<file path="src/rtl/mux4_rr_arbiter_pkg.sv">
// mux4_rr_arbiter_pkg
// Shared constants and types for the round-robin operand arbiter.
//   NREQ    : number of requesters sharing the downstream operand port
//   state_e : arbiter state (IDLE = nobody owns the port, BUSY = owner holds it)
package mux4_rr_arbiter_pkg;

  localparam int NREQ = 4;

  typedef enum logic {
    ST_IDLE = 1'b0,
    ST_BUSY = 1'b1
  } state_e;

endpackage

</file>
<file path="src/rtl/mux4_rr_arbiter_operand_mux4.sv">
// operand_mux4
// W-bit 4:1 data multiplexer used to pick the winning operand.
// Ports:
//   d0..d3 : candidate operands
//   sel    : index of the operand to pass through
//   y      : selected operand
module operand_mux4 #(
  parameter int W = 8
) (
  input  logic [W-1:0] d0,
  input  logic [W-1:0] d1,
  input  logic [W-1:0] d2,
  input  logic [W-1:0] d3,
  input  logic [1:0]   sel,
  output logic [W-1:0] y
);

  always_comb begin
    y = d0;
    unique case (sel)
      2'd0: y = d0;
      2'd1: y = d1;
      2'd2: y = d2;
      2'd3: y = d3;
      default: y = d0;
    endcase
  end

endmodule

</file>
<file path="src/rtl/mux4_rr_arbiter_rr_pick4.sv">
// rr_pick4
// Combinational round-robin search over four request lines.
// Ports:
//   req : request vector, bit i = requester i pending
//   ptr : index where the search starts (highest priority this round)
//   idx : first requesting index found searching ptr, ptr+1, ... mod 4
//   any : at least one request is pending
module rr_pick4 (
  input  logic [3:0] req,
  input  logic [1:0] ptr,
  output logic [1:0] idx,
  output logic       any
);

  // Walk from the farthest candidate back toward ptr so the candidate
  // closest to ptr is the last one written and therefore wins.
  always_comb begin
    logic [1:0] cand;
    idx  = ptr;
    cand = ptr;
    any  = |req;
    for (int k = 3; k >= 0; k--) begin
      cand = ptr + 2'(k);
      if (req[cand]) begin
        idx = cand;
      end
    end
  end

endmodule

</file>
<file path="src/rtl/mux4_rr_arbiter.sv">
// mux4_rr_arbiter
// Round-robin arbiter sharing one W-bit operand port among four requesters.
// In IDLE it picks a winner starting from ptr, captures that requester's
// operand and moves to BUSY; in BUSY it holds the operand on a valid/ready
// handshake and acknowledges the owner on the transfer cycle.
// Ports:
//   clk, rst   : clock (rising edge) and synchronous active-high reset
//   req        : per-requester pending flags
//   din0..din3 : per-requester operands
//   sel        : index of current owner (mux select)
//   gnt        : one-hot owner, zero while IDLE
//   ack        : owner acknowledge, high on the cycle the transfer completes
//   out_valid  : registered operand valid
//   out_data   : registered operand
//   out_ready  : downstream accepts out_data when out_valid & out_ready
module mux4_rr_arbiter
  import mux4_rr_arbiter_pkg::*;
#(
  parameter int W    = 8,
  parameter int NREQ = mux4_rr_arbiter_pkg::NREQ
) (
  input  logic            clk,
  input  logic            rst,
  input  logic [NREQ-1:0] req,
  input  logic [W-1:0]    din0,
  input  logic [W-1:0]    din1,
  input  logic [W-1:0]    din2,
  input  logic [W-1:0]    din3,
  output logic [1:0]      sel,
  output logic [NREQ-1:0] gnt,
  output logic [NREQ-1:0] ack,
  output logic            out_valid,
  output logic [W-1:0]    out_data,
  input  logic            out_ready
);

  state_e          state_q, state_d;
  logic [1:0]      ptr_q, ptr_d;
  logic [1:0]      sel_q, sel_d;
  logic [NREQ-1:0] gnt_q, gnt_d;
  logic            out_valid_q, out_valid_d;
  logic [W-1:0]    out_data_q, out_data_d;

  logic [1:0]      pick_idx;
  logic            pick_any;
  logic [1:0]      mux_sel;
  logic [W-1:0]    mux_y;

  rr_pick4 u_pick (
    .req (req),
    .ptr (ptr_q),
    .idx (pick_idx),
    .any (pick_any)
  );

  // While BUSY the mux follows the owner so the same path serves both
  // capture and any later inspection; in IDLE it follows the search result.
  assign mux_sel = (state_q == ST_BUSY) ? sel_q : pick_idx;

  operand_mux4 #(.W(W)) u_mux (
    .d0  (din0),
    .d1  (din1),
    .d2  (din2),
    .d3  (din3),
    .sel (mux_sel),
    .y   (mux_y)
  );

  always_comb begin
    state_d     = state_q;
    ptr_d       = ptr_q;
    sel_d       = sel_q;
    gnt_d       = gnt_q;
    out_valid_d = out_valid_q;
    out_data_d  = out_data_q;
    unique case (state_q)
      ST_IDLE: begin
        if (pick_any) begin
          sel_d       = pick_idx;
          gnt_d       = NREQ'(1) << pick_idx;
          out_data_d  = mux_y;
          out_valid_d = 1'b1;
          state_d     = ST_BUSY;
        end
      end
      ST_BUSY: begin
        // Operand is frozen at grant; req/din changes here are ignored.
        if (out_ready) begin
          out_valid_d = 1'b0;
          gnt_d       = '0;
          ptr_d       = sel_q + 2'd1;
          state_d     = ST_IDLE;
        end
      end
      default: state_d = ST_IDLE;
    endcase
  end

  always_ff @(posedge clk) begin
    if (rst) begin
      state_q     <= ST_IDLE;
      ptr_q       <= 2'd0;
      sel_q       <= 2'd0;
      gnt_q       <= '0;
      out_valid_q <= 1'b0;
      out_data_q  <= '0;
    end else begin
      state_q     <= state_d;
      ptr_q       <= ptr_d;
      sel_q       <= sel_d;
      gnt_q       <= gnt_d;
      out_valid_q <= out_valid_d;
      out_data_q  <= out_data_d;
    end
  end

  assign sel       = sel_q;
  assign gnt       = gnt_q;
  assign out_valid = out_valid_q;
  assign out_data  = out_data_q;
  assign ack       = (state_q == ST_BUSY) ? (gnt_q & {NREQ{out_ready}}) : '0;

endmodule

</file>
<file path="config.mk">
export PLATFORM = ihp-sg13g2
export DESIGN_NAME = mux4_rr_arbiter
export DESIGN_NICKNAME = d
export VERILOG_FILES = /design/src/rtl/mux4_rr_arbiter_pkg.sv /design/src/rtl/mux4_rr_arbiter_operand_mux4.sv /design/src/rtl/mux4_rr_arbiter_rr_pick4.sv /design/src/rtl/mux4_rr_arbiter.sv
export SDC_FILE = /design/constraint.sdc
export NUM_CORES = 1
export LEC_CHECK = 0
export BUFFER_PORTS_ARGS = -buffer_cell sg13g2_buf_2
export CAP_MARGIN = 20
export CELL_PAD_IN_SITES_DETAIL_PLACEMENT = 1
export CELL_PAD_IN_SITES_GLOBAL_PLACEMENT = 1
export CORE_MARGIN = 22
export CORE_UTILIZATION = 37
export CTS_CLUSTER_DIAMETER = 150
export DETAILED_ROUTE_END_ITERATION = 10
export GPL_TIMING_DRIVEN = 0
export PLACE_DENSITY = 0.91
export SLEW_MARGIN = 20
export SYNTH_ARGS = -nofsm -noshare
export SYNTH_HDL_FRONTEND = slang
export SYNTH_SLANG_ARGS = --single-unit
</file>
<file path="constraint.sdc">
create_clock -name clk -period 1.47 [get_ports clk]
set_input_delay 0.2205 -clock clk [delete_from_list [all_inputs] [get_ports clk]]
set_output_delay 0.2205 -clock clk [all_outputs]
set_load 0.005 [all_outputs]
</file>
### Word-level counts from Yosys, hierarchy flattened

Index checks and enable logic that the tools add are counted.

| storage, ports and cells | value |
|---|---|
| word-level logic and storage cells | 51 |
| bits in registers | 18 |
| output and inout port bits | 19 |
| input bits | 39 |

| cells by class | value |
|---|---|
| bitwise gates (word level) | 2 |
| equal/unequal tests | 5 |
| multiplexer cells | 24 |
| add/sub/neg operators | 4 |
| reductions and logical operators | 5 |
| $lt $le $gt $ge | 4 |
| shift-type cells | 1 |

Operators by type and width:

| kind | count |
|---|---|
| $pmux W8 S4 | 1 |
| $lt A2 B3 Y1 const B | 4 |
| $mux W4 | 3 |
| $mux W2 | 5 |
| $bmux W1 S2 | 4 |
| $mux W1 | 8 |
| $pmux W4 S2 | 1 |
| $reduce_and A2 Y1 | 3 |
| $add A2 B1 Y2 const B | 2 |
| $add A2 B2 Y2 const B | 2 |
| $and A4 B4 Y4 | 1 |
| $eq A2 B2 Y1 const B | 2 |
| $ne A2 B2 Y1 const B | 2 |
| $pmux W1 S2 | 2 |
| $reduce_or A4 Y1 | 1 |
| $shl A1 B2 Y4 const A | 1 |
| $eq A2 B1 Y1 const B | 1 |
| $logic_not A2 Y1 | 1 |
| $not A1 Y1 | 1 |

### Depth between registers and ports, before layout

Gate-level depths: netlist of run 1.

| depth | value |
|---|---|
| word-level depth | 10 |
| mapped depth | 8 |
| gate-level depth less buffers | 6 |

### Hierarchy

A second synthesis of run 1 with hierarchy kept.

| second synthesis, totals | value |
|---|---|
| cell total of the unflattened synthesis | 120 |
| area total of the unflattened synthesis | 2,084.7 µm² |

By module, submodules not included:

| module | times used | sequential area each (µm²) | cells an instance | area each (µm²) |
|---|---|---|---|---|
| mux4_rr_arbiter | 1 | 881.8 | 91 | 1,544.1 |
| operand_mux4 | 1 | 0.0 | 10 | 359.3 |
| rr_pick4 | 1 | 0.0 | 19 | 181.4 |

### Worst setup path before layout of run 1

OpenSTA, ideal clock, no wires.

| timing path | value |
|---|---|
| path kind | input to register |
| start | input req[1] |
| end | register out_data_q[2] (netlist: out_data[2]) |
| path buffers | 1 |
| data required time | 1.331 ns |
| arrival | 0.975 ns |
| stages | 7 |
| setup time | 0.139 ns |
| path slack | 0.356 ns |
| cells stage by stage | buf_8 nand2b_1 a21o_1 nand3_1 o21ai_1 a221oi_1 a221oi_1 |

| on the way | value |
|---|---|
| cells in the longest elaborated chain, start to end | 9 |
| elaborated cells between the ends (all ways) | 20 |

RTL lines:

| item | line | source |
|---|---|---|
| from (decl) | mux4_rr_arbiter.sv:24 | `input logic [NREQ-1:0] req,` |
| $bmux W1 S2 | mux4_rr_arbiter_rr_pick4.sv:24 | `if (req[cand]) begin` |
| $mux W1 (not written as such) | mux4_rr_arbiter_rr_pick4.sv:24 |  |
| $mux W2 (4 in a row) | mux4_rr_arbiter_rr_pick4.sv:24 |  |
| $mux W2 | mux4_rr_arbiter.sv:58 | `assign mux_sel = (state_q == ST_BUSY) ? sel_q : pick_idx;` |
| $eq A2 B2 Y1 (tied with other cells) | mux4_rr_arbiter_operand_mux4.sv:20 | `unique case (sel)` |
| $pmux W8 S4 | mux4_rr_arbiter_operand_mux4.sv:20 |  |
| to (signal assigned) | mux4_rr_arbiter.sv:113 | `out_data_q <= out_data_d;` |
| to (decl) | mux4_rr_arbiter.sv:42 | `logic [W-1:0] out_data_q, out_data_d;` |

Parallel ways exist; a longest one is shown, timed or not. The select of a mux whose other input is x is not followed.
A chain may end at the register's enable or synchronous reset.

### Worst setup path in the final report of run 1

| timing path | value |
|---|---|
| start | register ptr_q[1] |
| end | register out_data_q[5] (netlist: out_data[5]) |

| on the way | value |
|---|---|
| cells in the longest elaborated chain, start to end | 10 |
| elaborated cells between the ends (all ways) | 21 |

RTL lines:

| item | line | source |
|---|---|---|
| from (decl) | mux4_rr_arbiter.sv:38 | `logic [1:0] ptr_q, ptr_d;` |
| from (signal assigned) | mux4_rr_arbiter.sv:109 | `ptr_q <= ptr_d;` |
| $add A2 B2 Y2 | mux4_rr_arbiter_rr_pick4.sv:23 | `cand = ptr + 2'(k);` |
| $bmux W1 S2 | mux4_rr_arbiter_rr_pick4.sv:24 |  |
| $mux W1 (not written as such) | mux4_rr_arbiter_rr_pick4.sv:24 |  |
| $mux W2 (3 in a row) | mux4_rr_arbiter_rr_pick4.sv:24 |  |
| $mux W2 * | mux4_rr_arbiter_rr_pick4.sv:24 |  |
| $mux W2 * | mux4_rr_arbiter.sv:58 |  |
| $eq A2 B2 Y1 (tied with other cells) | mux4_rr_arbiter_operand_mux4.sv:20 |  |
| $pmux W8 S4 * | mux4_rr_arbiter_operand_mux4.sv:20 |  |

Every way passes the cells marked *; elsewhere a longest branch is shown, timed or not. The select of a mux whose other input is x is not followed.

==> results of run 1 <==
[state kept, by name, summed over array words and instances, names as in the netlist]
| name | flops |
|---|---|
| out_data | 8 |
| out_valid | 1 |
| state_q | 1 |
| ptr_q | 2 |
| sel | 2 |
| gnt | 4 |
[metrics by stage]
step / area, sq um / hold slack, ns / instances / setup TNS, ns / setup slack (ns)
after CTS: 3000 / 0.186 / 241 / 0 / 0.0269
after floorplan: 2350 / 0.289 / 170 / 0 / 0.356
after global placement: 2850 / 0.294 / 225 / 0 / 0.0704
after global routing: 3010 / 0.182 / 241 / 0 / 0.00754
final: 3010 / 0.187 / 241 / 0 / 0.0753
after detailed placement: 2900 / 0.297 / 232 / -1.18 / -0.162
[metal layers]
metal | global-route usage | wire length, um | up-vias | share of wire
Metal5 | 0 | 0 | - | 0
Metal4 | 0 | 195 | 0 | 0.029
Metal3 | 0.0896 | 2810 | 39 | 0.42
Metal2 | 0.166 | 3620 | 632 | 0.55
Metal1 | - | - | 717 | -
[power by group through the flow]
stage / logic [uW] / registers (uW) / clock network, uW
floorplan: 138 / 736 / 0
global placement: 237 / 738 / 0
detailed placement: 248 / 740 / 0
CTS: 253 / 733 / 255
global route: 281 / 736 / 273
finish: 255 / 732 / 254
[cells by family after synthesis]
| logic type | share of synthesized area |
|---|---|
| other | 0.00325 |
| buffers and inverters | 0.0814 |
| and+or+nand+nor | 0.256 |
| AOI/OAI and AO/OA | 0.248 |
| DFF | 0.395 |
| muxes | 0.0163 |
[worst min-delay path by stage]
| stage | slack (ns) | from | depth (start not counted) | to |
|---|---|---|---|---|
| 5_1_grt | 0.18 | rst | 2 | out_valid$_SDFFE_PP0P_ |
| 3_3_place_gp | 0.29 | out_data[2]$_SDFFE_PP0P_ | 2 | out_data[2]$_SDFFE_PP0P_ |
| 6_report | 0.19 | rst | 2 | out_valid$_SDFFE_PP0P_ |
| 2_1_floorplan | 0.29 | out_data[0]$_SDFFE_PP0P_ | 2 | out_data[0]$_SDFFE_PP0P_ |
| 3_5_place_dp | 0.30 | out_data[5]$_SDFFE_PP0P_ | 2 | out_data[5]$_SDFFE_PP0P_ |
| 4_1_cts | 0.19 | rst | 2 | out_valid$_SDFFE_PP0P_ |
[worst reg2reg max path, delay by kind of cell, from the launching register on]
family	cells	stage delay [ns]
and+or+nand+nor	3	0.38
buffers and inverters	3	0.31
AOI/OAI and AO/OA	3	0.38
DFF	1	0.19
[synth_stat cells]
| cell type | number |
|---|---|
| tiehi | 1 |
| o21ai_1 | 9 |
| buf_8 | 3 |
| and3_2 | 1 |
| inv_1 | 12 |
| nor2_1 | 16 |
| nand2b_2 | 1 |
| buf_1 | 5 |
| buf_2 | 1 |
| mux2_1 | 2 |
| a21o_1 | 7 |
| nor2b_2 | 1 |
| nor3_2 | 1 |
| a21o_2 | 1 |
| and3_1 | 1 |
| nand4_1 | 1 |
| nor3_1 | 5 |
| a221oi_1 | 17 |
| and2_1 | 7 |
| nand3b_1 | 2 |
| nand2_1 | 15 |
| nor2b_1 | 4 |
| a21oi_1 | 7 |
| or3_1 | 1 |
| a21oi_2 | 1 |
| or2_1 | 3 |
| dfrbpq_1 | 18 |
| nand2b_1 | 4 |
| nand3_1 | 2 |
| a22oi_1 | 4 |
[repair_timing]
action | CTS | global route
pin swaps | 2 | 1
gates resized for setup | 0 | 3
endpoints found under the setup margin | 4 | 10
setup buffers | 2 | 0
gates cloned | 0 | 0
[area by class of cell]
class,count,share of cell area
repair buffers,64,0.190
plain buffers,9,0.0386
multi-input cells,113,0.385
tie cells,18,0.0434
clock inverters,2,0.00362
flip-flops and latches,18,0.293
inverters,12,0.0217
clock buffers,5,0.0241
==> metrics.csv, run 1 <==
metric;value;unit
switchingPower;276;uW
grt_overflow;0;
layout_commonest_cell;buf_2;
cts_sinks;18;
internal-power;965;uW
synthTopCellsByArea;dfrbpq_1, a221oi_1, nor2_1;
worst_clock_skew;0.00476;ns
syn_area;0.00223;sq mm
vias;1388;
ioPinCount;58;
grt_max_degree;9;
grt_usage;0.0613;
critPathMaxFanout;8;
wl;6.63;mm
min_path_type;primary input to flop;
fin_nets;280;
dieArea;0.0148;sq mm
seqCellArea;882;sq um
cellPowerDensity;413;mW/mm^2
hold_viol_final;0;
path_buf_inv;3;
cts_max_path_buffers;2;
ys.warnings.count;1;
syn_inst;153;
synth-seq-cells;18;
drive_gt1_frac;0.307;
min_period;1.39;ns
tritoncts;done;
synth_top_area_frac;0.395;
power.total;1240;uW
coreArea;0.00584;sq mm
ant_nets;0;
rr_worst_depth;9;
htree_levels;2;
antenna_found_initial;0;
drt_iter0_markers;88;
r2r_setup_slack;0.08;ns
clk_pin_slew;0.04;ns
synth_seq_area_share;0.395;
relSlewSlack;0.892;
rsz0062_at_grt;no;
wire_per_inst;27.5;um
grt_pass1_wl;9.81;mm
crit_family;simple AND/OR/NAND/NOR gates;
r2r_end;out_data[5]$_SDFFE_PP0P_;
required;1.52;ns
die_y;122;um
maxCapViolCount;0;
status;finished clean;
cpPeakStageDelay;0.19;ns
r2r-start;ptr_q[1]$_SDFFE_PP0P_;
timing.fmax;717;MHz
endpoint;out_data[5]$_SDFFE_PP0P_;
end_kind;flop;
drc_errors;0;
yosys.area.top_type;dfrbpq_1;
power_leakage;0.161;uW
clkLatencyLatePin;0.19;ns
cts_root_buf;buf_4;
start_util;0.382;
synth.avg_cell_area;14.6;sq um
rows;20;
drtPass1Iterations;4;
comb_power_share;0.205;
hpwl;5.40;mm
fill_cells;463;
area_growth;34.9;%
n_tap_cell;0;
io_buffers;55;
gp_congestion;0.506;
final_cell_mix;buf_2, dfrbpq_1, tiehi;
worst_path_max_delay_cell;dfrbpq_1;
drv_fanout;0;
ir_drop;0.00225;V
fin_util;0.515;
path_depth;9;
clkPwrFrac;0.205;
cp-startpoint;ptr_q[1]$_SDFFE_PP0P_;
synth_cell_types;30;
multi_input_area;0.00116;sq mm
antenna_cells;0;
chipWidth;122;um
finalSetupViolCount;0;
cts-buffers-inserted;5;
cp.arrival;1.45;ns
seq_power_share;0.590;
switching_share;0.223;
vias_per_cell;5.76;
critPathKind;flop to flop;
start_kind;flop;
grt_pass1_vias;1430;
hold_buffers;0;
cp_cell_sequence;buf_8 -> buf_2 -> or3_1 -> nand4_1 -> nand3_1 -> o21ai_1 -> buf_2 -> a221oi_1 -> a221oi_1;
drv_slew;0;
worst_slew_pin_slew;0.271;ns
layout_worst_path_cycle_share;0.949;
No activity file was read; power rests on OpenSTA's default activity.
==> run 2: changes to the inputs <==
==> constraint.sdc (replaced) <==
create_clock -name clk -period 1.47 [get_ports clk]
set_input_delay 0.147 -clock clk [delete_from_list [all_inputs] [get_ports clk]]
set_output_delay 0.147 -clock clk [all_outputs]
set_load 0.005 [all_outputs]
==> metrics.csv, run 2 (synthesis gave the netlist of run 1 again) <==
metric;value;unit;change
critPathMaxFanout;8;;unchanged
drv_slew;0;;unchanged
vias_per_cell;5.76;;unchanged
worst_slew_pin_slew;0.271;ns;about the same
cts_max_path_buffers;2;;unchanged
metal3_length;2.79;mm;was 2.81 mm
cts_sinks;18;;unchanged
clkLatencyLatePin;0.19;ns;about the same
cts_root_buf;buf_4;;unchanged
drtPass1Iterations;4;;unchanged
end_kind;flop;;unchanged
hold_viol_final;0;;unchanged
coreArea;0.00584;sq mm;unchanged
htree_levels;2;;unchanged
clk_pin_slew;0.04;ns;about the same
comb_power_share;0.205;;about the same
switching_share;0.222;;was 0.223
seq_power_share;0.591;;was 0.590
power_leakage;0.161;uW;about the same
layout_worst_path_cycle_share;0.945;;was 0.949
min_path_type;primary input to flop;;unchanged
dp_cells;232;;unchanged
dpl_cell_area;0.00290;sq mm;unchanged
dieArea;0.0148;sq mm;unchanged
internal-power;964;uW;was 965 uW
drt_iter0_markers;100;;was 88
ir_drop;0.00225;V;about the same
cts-buffers-inserted;5;;unchanged
switchingPower;275;uW;was 276 uW
timing.fmax;720;MHz;was 717 MHz
relSlewSlack;0.892;;unchanged
grt_pass1_wl;9.81;mm;unchanged
tritoncts;done;;unchanged
worst_clock_skew;0.00396;ns;was 0.00476 ns
vias;1388;;unchanged
rsz0062_at_grt;no;;unchanged
ant_nets;0;;unchanged
finalSetupViolCount;0;;unchanged
rows;20;;unchanged
r2r_setup_slack;0.08;ns;about the same
largest_reg_flops;8;;unchanged
wl_metal2;3.61;mm;was 3.62 mm
drv_fanout;0;;unchanged
drive_gt1_frac;0.303;;was 0.307
status;finished clean;;unchanged
area_growth;34.8;%;was 34.9%
layout_commonest_cell;buf_2;;unchanged
final_cell_mix;buf_2, dfrbpq_1, tiehi;;unchanged
required;1.52;ns;about the same
route.metal4.wl;206;um;was 195 um
die_y;122;um;unchanged
maxCapViolCount;0;;unchanged
start_util;0.382;;unchanged
min_period;1.39;ns;about the same
highest_layer;Metal4;;unchanged
cellPowerDensity;412;mW/mm^2;was 413 mW/mm^2
fin_area;0.00301;sq mm;about the same
fin_nets;280;;unchanged
antenna_found_initial;0;;unchanged
grt_overflow;0;;unchanged
drc_errors;0;;unchanged
cp.arrival;1.44;ns;was 1.45 ns
wl;6.61;mm;was 6.63 mm
clkPwrFrac;0.204;;was 0.205
critPathKind;flop to flop;;unchanged
wire_per_inst;27.4;um;was 27.5 um
grt_max_degree;9;;unchanged
hold_buffers;0;;unchanged
grt_pass1_vias;1430;;unchanged
finalNonFillerCells;241;;unchanged
hpwl;5.40;mm;unchanged
final.setup.tns;0;ns;unchanged
grt_usage;0.0613;;unchanged
chipWidth;122;um;unchanged
ioPinCount;58;;unchanged
antenna_cells;0;;unchanged
gp_congestion;0.506;;unchanged
io_buffers;55;;unchanged
start_kind;flop;;unchanged
n_tap_cell;0;;unchanged
run 2: cell types whose count changed in the layout (fill, tap and decap cells not counted):
| cell | change |
|---|---|
| buf_1 | +1 |
| buf_2 | -1 |
run 2: critical path: stages (launching register included):
cell and delay [ns]:
dfrbpq_1 0.19, buf_8 0.08, buf_2 0.11, or3_1 0.17
nand4_1 0.07, nand3_1 0.14, o21ai_1 0.13, buf_2 0.12
a221oi_1 0.10, a221oi_1 0.15
run 2: area by class of cell:
| class | instances | area (sq um) |
|---|---|---|
| inverters | 12 | 65.3 |
| clock inverters | 2 | 10.9 |
| flip-flops and latches | 18 | 882 |
| tie cells | 18 | 131 |
| repair buffers | 64 | 570 |
| multi-input cells | 113 | 1160 |
| plain buffers | 9 | 116 |
| fillers | 464 | 2840 |
| clock buffers | 5 | 72.6 |
run 2: per-stage QoR:
step	power (uW)	utilization	setup WS (ns)	hold slack (ns)
2_1_floorplan	875	-	0.365	0.259
3_3_place_gp	976	0.488	0.143	0.294
3_5_place_dp	988	0.497	-0.0886	0.295
4_1_cts	1240	0.514	0.0680	0.113
5_1_grt	1290	0.515	0.00754	0.108
6_report	1240	0.515	0.0808	0.113
run 2: power groups by stage:
stage | logic (uW) | clock network [uW] | registers [uW]
detailed placement | 248 | 0 | 740
finish | 254 | 253 | 732
CTS | 253 | 255 | 733
global placement | 237 | 0 | 738
floorplan | 138 | 0 | 736
global route | 280 | 273 | 736
run 2: timing repair:
action	CTS	global route
setup endpoints to repair	4	7
resized for setup	0	2
pin swaps	2	1
setup buffers	2	0
run 2: path summary, 6_finish.rpt:
| path | from | end | depth (start not counted) |
|---|---|---|---|
| setup / recovery | ptr_q[1]$_SDFFE_PP0P_ | out_data[5]$_SDFFE_PP0P_ | 9 |
| hold / removal | rst | out_valid$_SDFFE_PP0P_ | 2 |
| setup reg to reg | ptr_q[1]$_SDFFE_PP0P_ | out_data[5]$_SDFFE_PP0P_ | 9 |
| hold reg to reg | out_data[6]$_SDFFE_PP0P_ | out_data[6]$_SDFFE_PP0P_ | 2 |
run 2: routing by layer:
metal	GRT usage	vias up
Metal4	0	0
Metal1	-	717
Metal5	0	-
Metal3	0.0896	43
Metal2	0.166	628
==> run 3: changes to the inputs <==
==> constraint.sdc (replaced) <==
create_clock -name clk -period 1.47 [get_ports clk]
set_input_delay 0 -clock clk [delete_from_list [all_inputs] [get_ports clk]]
set_output_delay 0 -clock clk [all_outputs]
set_load 0.005 [all_outputs]
==> metrics.csv, run 3 (synthesis gave the netlist of run 1 again) <==
metric;value;unit;change
cpPeakStageDelay;0.19;ns;about the same
cts-buffers-inserted;5;;unchanged
coreArea;0.00584;sq mm;unchanged
antenna_cells;0;;unchanged
status;finished clean;;unchanged
min_path_type;primary input to flop;;unchanged
cellPowerDensity;403;mW/mm^2;was 412 mW/mm^2
drv_fanout;0;;unchanged
cp_cell_sequence;buf_8 -> buf_2 -> or3_1 -> nand4_1 -> nand3_1 -> o21ai_1 -> buf_2 -> a221oi_1 -> a221oi_1;;unchanged
htree_levels;2;;unchanged
power_leakage;0.157;uW;was 0.161 uW
critPathMaxFanout;8;;unchanged
power.total;1250;uW;was 1240 uW
antenna_found_initial;0;;unchanged
layout_commonest_cell;buf_2;;unchanged
drv_slew;0;;unchanged
ant_nets;0;;unchanged
gp_congestion;0.506;;unchanged
fin_util;0.532;;was 0.515
ir_drop;0.00380;V;was 0.00225 V
ioPinCount;58;;unchanged
grt_usage;0.0626;;was 0.0613
start_util;0.382;;unchanged
worst_slew_pin_slew;0.275;ns;was 0.271 ns
dieArea;0.0148;sq mm;unchanged
drive_gt1_frac;0.290;;was 0.303
r2r_setup_slack;0.09;ns;was 0.08 ns
tritoncts;done;;unchanged
fin_area;0.00311;sq mm;was 0.00301 sq mm
drc_errors;0;;unchanged
vias;1430;;was 1388
final.setup.tns;0;ns;unchanged
min_period;1.38;ns;was 1.39 ns
path_buf_inv;3;;unchanged
drt_iter0_markers;102;;was 100
wl;6.85;mm;was 6.61 mm
vias_per_cell;5.77;;was 5.76
n_tap_cell;0;;unchanged
grt_max_degree;9;;unchanged
chipWidth;122;um;unchanged
timing.fmax;723;MHz;was 720 MHz
area_growth;39.5;%;was 34.8%
layout_worst_path_cycle_share;0.941;;was 0.945
die_y;122;um;unchanged
cts_max_path_buffers;2;;unchanged
wire_per_inst;27.6;um;was 27.4 um
hold_viol_final;0;;unchanged
critPathKind;flop to flop;;unchanged
grt_pass1_vias;1471;;was 1430
crit_family;compound AO/OA/AOI/OAI gates;;was simple AND/OR/NAND/NOR gates
cts_sinks;18;;unchanged
relSlewSlack;0.890;;was 0.892
grt_pass1_wl;10.0;mm;was 9.81 mm
hpwl;5.40;mm;unchanged
rsz0062_at_grt;no;;unchanged
rows;20;;unchanged
cts_root_buf;buf_4;;unchanged
worst_clock_skew;0.00472;ns;was 0.00396 ns
io_buffers;55;;unchanged
largest_reg_flops;8;;unchanged
hold-worst-slack;0.000788;ns;was 0.113 ns
dpl_cell_area;0.00290;sq mm;unchanged
fin_nets;287;;was 280
rr_worst_depth;9;;unchanged
r2r_end;out_data[5]$_SDFFE_PP0P_;;unchanged
hold_path_end;out_data[4]$_SDFFE_PP0P_;;was out_valid$_SDFFE_PP0P_
clk_pin_slew;0.04;ns;about the same
maxCapViolCount;0;;unchanged
worst_path_max_delay_cell;dfrbpq_1;;unchanged
required;1.52;ns;about the same
clkLatencyLatePin;0.19;ns;about the same
start_kind;flop;;unchanged
cp-startpoint;ptr_q[1]$_SDFFE_PP0P_;;unchanged
final_cell_mix;buf_2, dfrbpq_1, tiehi;;unchanged
cp.arrival;1.43;ns;was 1.44 ns
r2r-start;ptr_q[1]$_SDFFE_PP0P_;;unchanged
hp-start;din3[4];;was rst
drtPass1Iterations;5;;was 4
fill_cells;453;;was 464
finalSetupViolCount;0;;unchanged
end_kind;flop;;unchanged
min_path_cells;3;;was 2
grt_overflow;0;;unchanged
run 3: cell types whose count changed in the layout (fill, tap and decap cells not counted), sizes merged:
cell,delta
dlygate4sd3,+6
buf,+1
run 3: final cells by class:
| class | instances | area, sq um | share of cell area |
|---|---|---|---|
| multi-input cells | 113 | 1160 | 0.373 |
| flip-flops and latches | 18 | 882 | 0.284 |
| clock buffers | 5 | 72.6 | 0.0233 |
| inverters | 12 | 65.3 | 0.0210 |
| repair buffers | 71 | 673 | 0.216 |
| plain buffers | 9 | 116 | 0.0373 |
| clock inverters | 2 | 10.9 | 0.00350 |
| tie cells | 18 | 131 | 0.0420 |
run 3: report_power, final:
| part | internal, uW | total [uW] | switching, uW |
|---|---|---|---|
| registers | 713 | 732 | 19.4 |
| logic | 131 | 267 | 136 |
| clock network | 129 | 254 | 125 |
| total | 973 | 1250 | 280 |
run 3: stage by stage:
stage | setup WS, ns | std cells
5_1_grt | 0.000603 | 248
2_1_floorplan | 0.365 | 170
6_report | 0.0870 | 248
4_1_cts | 0.0680 | 247
3_3_place_gp | 0.143 | 225
3_5_place_dp | -0.0182 | 232
run 3: how the worst max path moves through the flow:
stage,cells past startpoint,to,slack (ns)
2_1_floorplan,7,out_data[0]$_SDFFE_PP0P_,0.36
3_3_place_gp,6,out_data[0]$_SDFFE_PP0P_,0.14
3_5_place_dp,8,out_data[0]$_SDFFE_PP0P_,-0.02
4_1_cts,9,out_data[5]$_SDFFE_PP0P_,0.07
5_1_grt,9,out_data[0]$_SDFFE_PP0P_,0.0006
6_report,9,out_data[5]$_SDFFE_PP0P_,0.09
run 3: worst min-delay path: cells and delay by family:
kind / cells / cell delay (ns)
AOI/OAI and AO/OA: 1 / 0.06
buffers and inverters: 1 / 0.06
and+or+nand+nor: 1 / 0.04
run 3: per-layer routing:
layer / global-route usage / part of all wire / routed length (um)
Metal2: 0.171 / 0.57 / 3890
Metal3: 0.0899 / 0.41 / 2840
Metal4: 0 / 0.018 / 125
Metal5: 0 / 0 / 0
run 3: repair_timing:
action,4_1_cts,5_1_grt
pin swaps,2,0
endpoints found under the setup margin,4,7
setup buffers,2,1
hold buffers,6,0
gates cloned,0,0
hold endpoints to repair,6,0
gates resized for setup,0,1
